### config.mk
export PLATFORM = ihp-sg13g2
export DESIGN_NAME = uart_word_encoder_flat
export DESIGN_NICKNAME = d
export VERILOG_FILES = /design/src/rtl/uart_word_encoder_if.sv /design/src/rtl/uart_word_encoder.sv /design/src/flat_wrapper.sv
export SDC_FILE = /design/constraint.sdc
export NUM_CORES = 1
export LEC_CHECK = 0
export ABC_CLOCK_PERIOD_IN_PS = 1200
export BUFFER_PORTS_ARGS = -buffer_cell sg13g2_buf_2
export CORE_ASPECT_RATIO = 1.5
export CORE_MARGIN = 35
export CORE_UTILIZATION = 30
export CTS_CLUSTER_SIZE = 5
export DETAILED_ROUTE_END_ITERATION = 10
export GPL_ROUTABILITY_DRIVEN = 0
export SLEW_MARGIN = 15
export SYNTH_ARGS = -nofsm -noshare
export SYNTH_HDL_FRONTEND = slang
export SYNTH_SLANG_ARGS = --single-unit
### constraint.sdc
create_clock -name i_clk -period 1.2 [get_ports i_clk]
set_input_delay 0.06 -clock i_clk [delete_from_list [all_inputs] [get_ports i_clk]]
set_output_delay 0.06 -clock i_clk [all_outputs]
set_load 0.05 [all_outputs]
### src/rtl/uart_word_encoder_if.sv
// Handshake bundle for uart_word_encoder: word-side strobe/busy plus the
// character-side valid/busy toward the byte-wide UART transmitter.
interface uart_word_encoder_if;
   logic        i_stb;
   logic [33:0] i_word;
   logic        o_busy;
   logic        o_stb;
   logic [7:0]  o_data;
   logic        i_busy;

   modport slave (
      input  i_stb,
      input  i_word,
      input  i_busy,
      output o_busy,
      output o_stb,
      output o_data
   );

   modport master (
      output i_stb,
      output i_word,
      output i_busy,
      input  o_busy,
      input  o_stb,
      input  o_data
   );
endinterface

### src/rtl/uart_word_encoder.sv
// Serialises a {cmd[1:0], data[31:0]} word into "<letter><hex digits><TERM_CHAR>".
// Optional macro UART_ENC_ZERO_SUPPRESS_EN skips leading zero nibbles (at least one digit sent).
//
// state | meaning
// IDLE  | waiting for i_stb; o_busy low
// CMD   | presenting the command letter
// HEX   | presenting the top nibble of the shift register as a hex digit
// TERM  | presenting TERM_CHAR
module uart_word_encoder #(
   parameter logic [7:0] TERM_CHAR = 8'h45
) (
   input logic                i_clk,
   input logic                i_rst_n,
   uart_word_encoder_if.slave bus
);

   typedef enum logic [1:0] {
      IDLE = 2'd0,
      CMD  = 2'd1,
      HEX  = 2'd2,
      TERM = 2'd3
   } state_e;

   state_e      state_q, state_d;
   logic [31:0] shift_q, shift_d;
   logic [1:0]  cmd_q,   cmd_d;
   logic [3:0]  cnt_q,   cnt_d;

   logic        xfer;
   logic [3:0]  load_cnt;
   logic [31:0] load_shift;
   logic [7:0]  data_c;

   function automatic logic [7:0] hex_char(input logic [3:0] nib);
      return (nib < 4'd10) ? (8'h30 + {4'h0, nib}) : (8'h57 + {4'h0, nib});
   endfunction

   function automatic logic [7:0] cmd_char(input logic [1:0] cmd);
      logic [7:0] c;
      case (cmd)
         2'b00:   c = 8'h52;
         2'b01:   c = 8'h57;
         2'b10:   c = 8'h41;
         default: c = 8'h53;
      endcase
      return c;
   endfunction

`ifdef UART_ENC_ZERO_SUPPRESS_EN
   // Digit count is the position of the highest non-zero nibble; data 0 still sends one digit.
   always_comb begin
      load_cnt = 4'd1;
      for (int i = 1; i < 8; i++) begin
         if (bus.i_word[4*i +: 4] != 4'h0) load_cnt = 4'(i + 1);
      end
      load_shift = bus.i_word[31:0] << {4'd8 - load_cnt, 2'b00};
   end
`else
   assign load_cnt   = 4'd8;
   assign load_shift = bus.i_word[31:0];
`endif

   always_ff @(posedge i_clk or negedge i_rst_n) begin
      if (!i_rst_n) begin
         state_q <= IDLE;
         shift_q <= '0;
         cmd_q   <= '0;
         cnt_q   <= '0;
      end else begin
         state_q <= state_d;
         shift_q <= shift_d;
         cmd_q   <= cmd_d;
         cnt_q   <= cnt_d;
      end
   end

   always_comb begin
      state_d = state_q;
      shift_d = shift_q;
      cmd_d   = cmd_q;
      cnt_d   = cnt_q;
      xfer    = (state_q != IDLE) && !bus.i_busy;

      case (state_q)
         IDLE: begin
            if (bus.i_stb) begin
               shift_d = load_shift;
               cmd_d   = bus.i_word[33:32];
               cnt_d   = load_cnt;
               state_d = CMD;
            end
         end
         CMD: begin
            if (xfer) state_d = HEX;
         end
         HEX: begin
            if (xfer) begin
               shift_d = {shift_q[27:0], 4'h0};
               cnt_d   = cnt_q - 4'd1;
               if (cnt_q == 4'd1) state_d = TERM;
            end
         end
         TERM: begin
            if (xfer) state_d = IDLE;
         end
         default: state_d = IDLE;
      endcase
   end

   // Outputs decode registered state only, so i_stb/i_busy never reach them combinationally.
   always_comb begin
      data_c = 8'h00;
      case (state_q)
         CMD:     data_c = cmd_char(cmd_q);
         HEX:     data_c = hex_char(shift_q[31:28]);
         TERM:    data_c = TERM_CHAR;
         default: data_c = 8'h00;
      endcase
   end

   assign bus.o_data = data_c;
   assign bus.o_stb  = (state_q != IDLE);
   assign bus.o_busy = (state_q != IDLE);

endmodule

### src/flat_wrapper.sv
// flat-port wrapper written by rule: the top's interface ports become plain ports
module uart_word_encoder_flat 
#(
   parameter logic [7:0] TERM_CHAR = 8'h45
)
  (i_clk, i_rst_n, bus_i_stb, bus_i_word, bus_i_busy, bus_o_busy, bus_o_stb, bus_o_data);
  uart_word_encoder_if bus_i ();
  input logic i_clk;
  input logic i_rst_n;
  input wire logic [$bits(bus_i.i_stb)-1:0] bus_i_stb;
  input wire logic [$bits(bus_i.i_word)-1:0] bus_i_word;
  input wire logic [$bits(bus_i.i_busy)-1:0] bus_i_busy;
  output wire logic [$bits(bus_i.o_busy)-1:0] bus_o_busy;
  output wire logic [$bits(bus_i.o_stb)-1:0] bus_o_stb;
  output wire logic [$bits(bus_i.o_data)-1:0] bus_o_data;
  assign bus_i.i_stb = bus_i_stb;
  assign bus_i.i_word = bus_i_word;
  assign bus_i.i_busy = bus_i_busy;
  assign bus_o_busy = bus_i.o_busy;
  assign bus_o_stb = bus_i.o_stb;
  assign bus_o_data = bus_i.o_data;
  uart_word_encoder #(.TERM_CHAR(TERM_CHAR)) u_core (.i_clk(i_clk), .i_rst_n(i_rst_n), .bus(bus_i));
endmodule
### ihp-sg13g2_excerpts/config.mk
# From ihp-sg13g2/config.mk (excerpt)
# A value set with ?= is a default, which the design's own settings replace.
export DONT_USE_CELLS += \
sg13g2_lgcp_1 \
sg13g2_sighold \
sg13g2_slgcp_1 \
sg13g2_dfrbp_2
export IO_PLACER_V ?= Metal2
export IO_PLACER_H ?= Metal3
export MIN_ROUTING_LAYER    ?= Metal2
export MAX_ROUTING_LAYER    ?= Metal5
### ihp-sg13g2_excerpts/tech.lef
# From ihp-sg13g2/lef/sg13g2_tech.lef (excerpt)
LAYER Metal1
  TYPE ROUTING ;
  DIRECTION HORIZONTAL ;
  PITCH 0.42 ;
  WIDTH 0.16 ;
END Metal1
LAYER Metal2
  TYPE ROUTING ;
  DIRECTION VERTICAL ;
  PITCH 0.48 ;
  WIDTH 0.20 ;
END Metal2
LAYER Metal3
  TYPE ROUTING ;
  DIRECTION HORIZONTAL ;
  PITCH 0.42 ;
  WIDTH 0.20 ;
END Metal3
LAYER Metal4
  TYPE ROUTING ;
  DIRECTION VERTICAL ;
  PITCH 0.48 ;
  WIDTH 0.20 ;
END Metal4
LAYER Metal5
  TYPE ROUTING ;
  DIRECTION HORIZONTAL ;
  PITCH 0.42 ;
  WIDTH 0.20 ;
END Metal5
# From ihp-sg13g2/lef/sg13g2_stdcell.lef (excerpt)
SITE CoreSite
  CLASS CORE ;
  SIZE 0.48 BY 3.78 ;
END CoreSite
### ihp-sg13g2_excerpts/setRC.tcl
# From ihp-sg13g2/setRC.tcl (excerpt)
# kohm/um and pF/um, for estimates until the routed wires are extracted.
set_layer_rc -layer Metal2 -resistance 2.53519E-03 -capacitance 1.69121E-04
set_layer_rc -layer Metal3 -resistance 1.54329E-03 -capacitance 1.82832E-04
set_layer_rc -layer Metal4 -resistance 6.31424E-04 -capacitance 1.66454E-04
set_layer_rc -layer Metal5 -resistance 6.84051E-04 -capacitance 8.57431E-05
set_wire_rc -signal -resistance 2.07259E-03 -capacitance 1.73072E-04
set_wire_rc -clock -resistance 2.48603E-03 -capacitance 1.44812E-04
### ihp-sg13g2_excerpts/cells.lib
/* Excerpt of the cell library that the flow read, with its values unchanged. Cells: for some kinds
   of gate, the type with the most total area after synthesis. It also covers part of the worst
   setup path after layout. Delay tables are given for some arcs of that path. Everything else is
   left out. */
/* ihp-sg13g2/lib/sg13g2_stdcell_typ_1p20V_25C.lib */
library (sg13g2_stdcell_typ_1p20V_25C) {
  delay_model : table_lookup;
  capacitive_load_unit (1,pf);
  leakage_power_unit : "1pW";
  time_unit : "1ns";
  voltage_unit : "1V";
  input_threshold_pct_fall : 50;
  input_threshold_pct_rise : 50;
  nom_temperature : 25;
  nom_voltage : 1.2;
  output_threshold_pct_fall : 50;
  output_threshold_pct_rise : 50;
  slew_lower_threshold_pct_fall : 20;
  slew_lower_threshold_pct_rise : 20;
  slew_upper_threshold_pct_fall : 80;
  slew_upper_threshold_pct_rise : 80;
  operating_conditions (sg13g2_stdcell_typ_1p20V_25C) {
    process : 1;
    temperature : 25;
    voltage : 1.2;
  }
  lu_table_template (TIMING_DELAY_7x7ds1) {
    variable_1 : input_net_transition;
    variable_2 : total_output_net_capacitance;
  }
  cell (sg13g2_buf_16) {
    area : 45.36;
    cell_leakage_power : 1385.39;
    pin (X) {
      direction : "output";
      function : "A";
      max_capacitance : 4.8;
    }
    pin (A) {
      direction : "input";
      capacitance : 0.0170499;
      rise_capacitance : 0.0173358;
      fall_capacitance : 0.016764;
    }
  }
  cell (sg13g2_buf_2) {
    area : 9.072;
    pin (X) {
      direction : "output";
      function : "A";
      max_capacitance : 0.6;
      timing () {
        related_pin : "A";
        timing_sense : positive_unate;
        timing_type : combinational;
        cell_fall (TIMING_DELAY_7x7ds1) {
          index_1 ("0.0186, 0.0966, 0.174, 0.3294, 0.6408, 1.263, 2.5074");
          index_2 ("0.001, 0.0468, 0.078, 0.1296, 0.216, 0.36, 0.6");
          values ( \
            "0.0610477, 0.122568, 0.157706, 0.215185, 0.311077, 0.470558, 0.736255", \
            "0.0973287, 0.160149, 0.195372, 0.252816, 0.348678, 0.508213, 0.773823", \
            "0.121182, 0.185907, 0.221283, 0.278717, 0.374545, 0.533945, 0.799671", \
            "0.154834, 0.224317, 0.259635, 0.317004, 0.4127, 0.572011, 0.837483", \
            "0.200369, 0.278554, 0.314848, 0.371552, 0.466412, 0.625818, 0.890958", \
            "0.25536, 0.348347, 0.386094, 0.442896, 0.537948, 0.696205, 0.961124", \
            "0.323575, 0.436744, 0.478766, 0.539276, 0.635419, 0.794093, 1.05872" \
          );
        }
      }
    }
    pin (A) {
      direction : "input";
      capacitance : 0.00261926;
      rise_capacitance : 0.002663;
      fall_capacitance : 0.00257552;
    }
  }
  cell (sg13g2_dfrbpq_1) {
    area : 48.9888;
    cell_leakage_power : 510.516;
    pin (Q) {
      direction : "output";
      function : "IQ";
      max_capacitance : 0.3;
      timing () {
        related_pin : "CLK";
        timing_sense : non_unate;
        timing_type : rising_edge;
        cell_fall (TIMING_DELAY_7x7ds1) {
          index_1 ("0.0186, 0.0966, 0.174, 0.3294, 0.6408, 1.263, 2.5074");
          index_2 ("0.001, 0.0234, 0.039, 0.0648, 0.108, 0.18, 0.3");
          values ( \
            "0.154285, 0.209118, 0.243731, 0.300859, 0.396453, 0.555453, 0.820278", \
            "0.191894, 0.246853, 0.281603, 0.338701, 0.434144, 0.593605, 0.857955", \
            "0.217177, 0.272107, 0.306819, 0.363899, 0.459339, 0.618299, 0.883161", \
            "0.253708, 0.308658, 0.343414, 0.400468, 0.495945, 0.654813, 0.919667", \
            "0.304544, 0.359502, 0.394272, 0.451322, 0.546755, 0.705678, 0.97054", \
            "0.373717, 0.428682, 0.463415, 0.520528, 0.615938, 0.774976, 1.03977", \
            "0.460282, 0.51517, 0.549932, 0.607023, 0.702482, 0.861511, 1.12629" \
          );
        }
      }
    }
    pin (CLK) {
      direction : "input";
      capacitance : 0.00276968;
      rise_capacitance : 0.00296935;
      fall_capacitance : 0.00253673;
    }
    pin (D) {
      direction : "input";
      capacitance : 0.00141962;
      rise_capacitance : 0.00140953;
      fall_capacitance : 0.00142972;
    }
    pin (RESET_B) {
      direction : "input";
      capacitance : 0.00508666;
      rise_capacitance : 0.00509659;
      fall_capacitance : 0.00507838;
    }
    ff (IQ,IQN) {
      clear : "RESET_B'";
      clocked_on : "CLK";
      next_state : "D";
    }
  }
  cell (sg13g2_mux2_1) {
    area : 18.144;
    cell_leakage_power : 246.339;
    pin (X) {
      direction : "output";
      function : "(!S*A0)+(S*A1)";
      max_capacitance : 0.3;
    }
    pin (A0) {
      direction : "input";
      capacitance : 0.00278055;
      rise_capacitance : 0.00282301;
      fall_capacitance : 0.00273808;
    }
    pin (A1) {
      direction : "input";
      capacitance : 0.00288461;
      rise_capacitance : 0.0029269;
      fall_capacitance : 0.00284232;
    }
    pin (S) {
      direction : "input";
      capacitance : 0.00505031;
      rise_capacitance : 0.00509659;
      fall_capacitance : 0.00500403;
    }
  }
  cell (sg13g2_nand2_1) {
    area : 7.2576;
    pin (Y) {
      direction : "output";
      function : "!(A*B)";
      max_capacitance : 0.3;
      timing () {
        related_pin : "B";
        timing_sense : negative_unate;
        timing_type : combinational;
        cell_fall (TIMING_DELAY_7x7ds1) {
          index_1 ("0.0186, 0.0966, 0.174, 0.3294, 0.6408, 1.263, 2.5074");
          index_2 ("0.001, 0.0234, 0.039, 0.0648, 0.108, 0.18, 0.3");
          values ( \
            "0.0350609, 0.128175, 0.191859, 0.297118, 0.473446, 0.766725, 1.25585", \
            "0.0596944, 0.16506, 0.229528, 0.335047, 0.5114, 0.805367, 1.2942", \
            "0.0739712, 0.196359, 0.264002, 0.370969, 0.547623, 0.84148, 1.33094", \
            "0.0923331, 0.247586, 0.323694, 0.43819, 0.618674, 0.913244, 1.40263", \
            "0.116725, 0.327295, 0.421046, 0.55329, 0.750662, 1.05624, 1.54838", \
            "0.151386, 0.445147, 0.56843, 0.735453, 0.970356, 1.31214, 1.83084", \
            "0.202186, 0.606791, 0.781096, 1.00635, 1.30755, 1.72415, 2.31785" \
          );
        }
      }
    }
    pin (A) {
      direction : "input";
      capacitance : 0.00288593;
      rise_capacitance : 0.00292764;
      fall_capacitance : 0.00284422;
    }
    pin (B) {
      direction : "input";
      capacitance : 0.00297812;
      rise_capacitance : 0.00309603;
      fall_capacitance : 0.0028602;
    }
  }
}
* Use of the excerpt's cells after synthesis *
instances and area
  cell type                      count  area (um^2)
  dfrbpq_1                       40     1959.6
  mux2_1                         55     997.9
  buf_16                         3      136.1
  nand2_1                        6      43.5
  buf_2                          1      9.1
  types not in the excerpt (23)  68     712.8
  total                          173    3859.0

* Slew, load and delay along the final worst setup path *
With extracted wires. A load is pins plus wire; the timer also models wire resistance, so a delay can differ from the table's value at that load.

launch
  kind = register to output
  clock arrival at the launching flip-flop = 0.2263 ns

arc by arc
  cell type  arc       edge in and out  input wire delay (ns)  slew at the input (ns)  load (pF)  cell delay (ns)  arrival at the output (ns)
  dfrbpq_1   CLK to Q  rise to fall     0.0000                 0.0433                  0.0191     0.2104           0.4368
  o21ai_1    A2 to Y   fall to rise     0.0003                 0.0664                  0.0152     0.1786           0.6156
  xnor2_1    B to Y    rise to fall     0.0002                 0.1804                  0.0047     0.1043           0.7201
  o21ai_1    A2 to Y   fall to rise     0.0000                 0.0547                  0.0058     0.1063           0.8264
  nand2_1    B to Y    rise to fall     0.0001                 0.0957                  0.0042     0.0747           0.9012
  buf_2      A to X    fall to fall     0.0000                 0.0455                  0.0546     0.1436           1.0447

end of the path
  arrival time = 1.0459 ns
  required time = 1.1400 ns
  path slack = 0.0941 ns

==> reports/qor.csv <==
metric;value;unit
synth_area_per_cell;22.3;µm²
die_area;0.0340;mm²
synth_top_area_frac;0.508;
synth_area_leader_cell;dfrbpq_1;
utilization;0.346;
wl_per_cell;31.5;µm
finClkSkew;0.00608;ns
crit_top_cell;o21ai_1;
wl_metal4;0;µm
critPathMaxStageDelay;0.21;ns
drc;0;
maxSlewViolCount;0;
placed_area;0.00414;mm²
slew_headroom;0.907;
hold_violations;0;
synth_common_cells;mux2_1 (55), dfrbpq_1 (40), inv_1 (13);
hpwl;6310;µm
start_util;0.308;
cts_buffer_depth;2;
path_cells;o21ai_1 > xnor2_1 > o21ai_1 > nand2_1 > buf_2;
ys_top_cells_by_area;dfrbpq_1 (51%), mux2_1 (26%), buf_16 (3.5%);
fillers;793;
drt_iter0_drc;64;
drtPass1Iterations;4;
grt_start_max_net_pins;9;
die_height;209;µm
io_buffers;46;
p_per_area;1390;mW/mm²
ir_worst_vdd;6630;µV
fmax;904;MHz
taps;0;
drive_gt1_frac;0.297;
grt_pass1_vias;1517;
status;finished, final reports clean;
grt_pass1_wl;10900;µm
netlist-cell-type-count;28;
drv_cap;0;
grt_overflow;0;
period_share;0.922;
worstSetupEndpointType;output pin;
drt-metal2-wl;4430;µm
clockRootBuffer;buf_4;
timing.hold.ws;0.0122;ns
antenna_cells;0;
synth-seq-area-share;0.508;
drtAntennaViolNets;0;
cpMaxStageDelayCell;dfrbpq_1;
hp-class;in -> reg;
power_leakage;539;nW
path_delay_family;compound AO/OA/AOI/OAI gates;
start_kind;register;
finalCriticalPeriod;1.11;ns
via_count;1372;
grt_usage;0.0305;
wirelength;7530;µm
die_w;163;µm
crit_type;reg -> out;
grt_antenna_before_repair;0;
setup_viol;0;
avgViaCountPerCell;5.74;
rsz0062_at_grt;no;
drv_fanout;0;
layout-area-overhead-vs-synth;12.4;%
fin_nets;279;
critical_path_buf_inv_count;1;
synth-seq-cells;40;
synth_nets;211;
netlist_instances;173;
htree_levels;3;
ys.flop_type;dfrbpq_1;
clk_latency;0.23;ns
cp_data_arrival_time;1.05;ns
final_area;0.00434;mm²
io_pins;48;
critical_path_required;1.14;ns
cts_tree;done;
cts_buffers;9;
syn_area;0.00386;mm²
path_clk_slew;0.04;ns
rows;36;
clock_sinks;40;
max_slew.worst_pin.slew;0.233;ns
yosysMostFrequentCell;mux2_1;
dr_wl_metal3;3100;µm
synth_warnings;1;
cp_max_fo;5;
core;0.0125;mm²
## flip-flops by register name (all words and copies together) (netlist names)
register	cells
u_core.cnt_q	4
u_core.state_q	2
u_core.cmd_q	2
u_core.shift_q	32
## worst min-delay path, cell delays in order
cell and delay (ns):
buf_2 0.06, a22oi_1 0.06, inv_1 0.03
## path summary, 6_finish.rpt
check | start | end | slack [ns] | depth (start not counted)
setup / recovery | u_core.shift_q[29]$_DFFE_PN0P_ | bus_o_data[0] | 0.09 | 5
hold / removal | bus_i_word[2] | u_core.shift_q[2]$_DFFE_PN0P_ | 0.01 | 3
setup reg to reg | u_core.state_q[1]$_DFFE_PN0P_ | u_core.shift_q[20]$_DFFE_PN0P_ | 0.10 | 4
hold reg to reg | u_core.shift_q[3]$_DFFE_PN0P_ | u_core.shift_q[3]$_DFFE_PN0P_ | 0.32 | 2
max in group asynchronous | i_rst_n | u_core.shift_q[10]$_DFFE_PN0P_ | 0.78 | 3
min in group asynchronous | i_rst_n | u_core.cmd_q[1]$_DFFE_PN0P_ | 0.04 | 1
## power breakdown
group	total [mW]	switching [mW]	internal (mW)
combinational	2.47	1.14	1.33
clock	0.560	0.285	0.274
sequential	2.99	0.277	2.71
## cells by family after synthesis
kind of cell	count (synthesis)	share of synthesized area
muxes	57	0.269
DFF	40	0.508
and+or+nand+nor	27	0.0654
buffers and inverters	24	0.0903
AOI/OAI and AO/OA	21	0.0545
xor gates and xnor gates	3	0.0113
other	1	0.00188
## metal layers
layer   share of wire  global-route usage
Metal2           0.59              0.0799
Metal5              0                   0
Metal4              0                   0
Metal3           0.41              0.0453
## per-stage QoR
stage	total power [mW]	worst slack [ns]	std cells	TNS [ns]
global placement	5.43	0.145	226	0
floorplan	5.30	0.125	173	0
CTS	6.04	-0.00719	238	-0.0126
finish	6.02	0.0941	239	0
detailed placement	5.47	0.111	226	0
global route	6.34	0.00189	239	0
## what timing repair did
item,CTS,global route
hold endpoints to repair,2,0
setup endpoints to repair,3,25
pin swaps,0,1
resized for setup,0,5
hold buffers,2,0
setup buffers,1,1
## placed cells by master (no fill, tap or decap)
cell type	n
a21o_1	2
xnor2_1	2
nor2b_1	2
o21ai_1	10
a21oi_1	2
dfrbpq_1	40
inv_1	13
mux2_1	55
mux2_2	2
buf_2	54
nor2_2	1
nand3_1	2
nor3_2	1
or2_1	1
or2_2	1
nor4_1	2
a22oi_1	7
nand2_1	6
tielo	1
xor2_1	1
buf_4	11
nand2b_2	1
nand2b_1	3
dlygate4sd3_1	2
nor2_1	3
nor3_1	3
buf_1	10
and3_1	1
## layout make-up
cell class | count | area, µm² | share of cell area
Inverter | 13 | 70.8 | 0.0163
Multi-Input combinational cell | 108 | 1540 | 0.356
Tie cell | 1 | 7.26 | 0.00167
Sequential cell | 40 | 1960 | 0.452
Timing Repair Buffer | 68 | 624 | 0.144
Clock buffer | 9 | 131 | 0.0301
No activity file was read; power rests on OpenSTA's default activity.
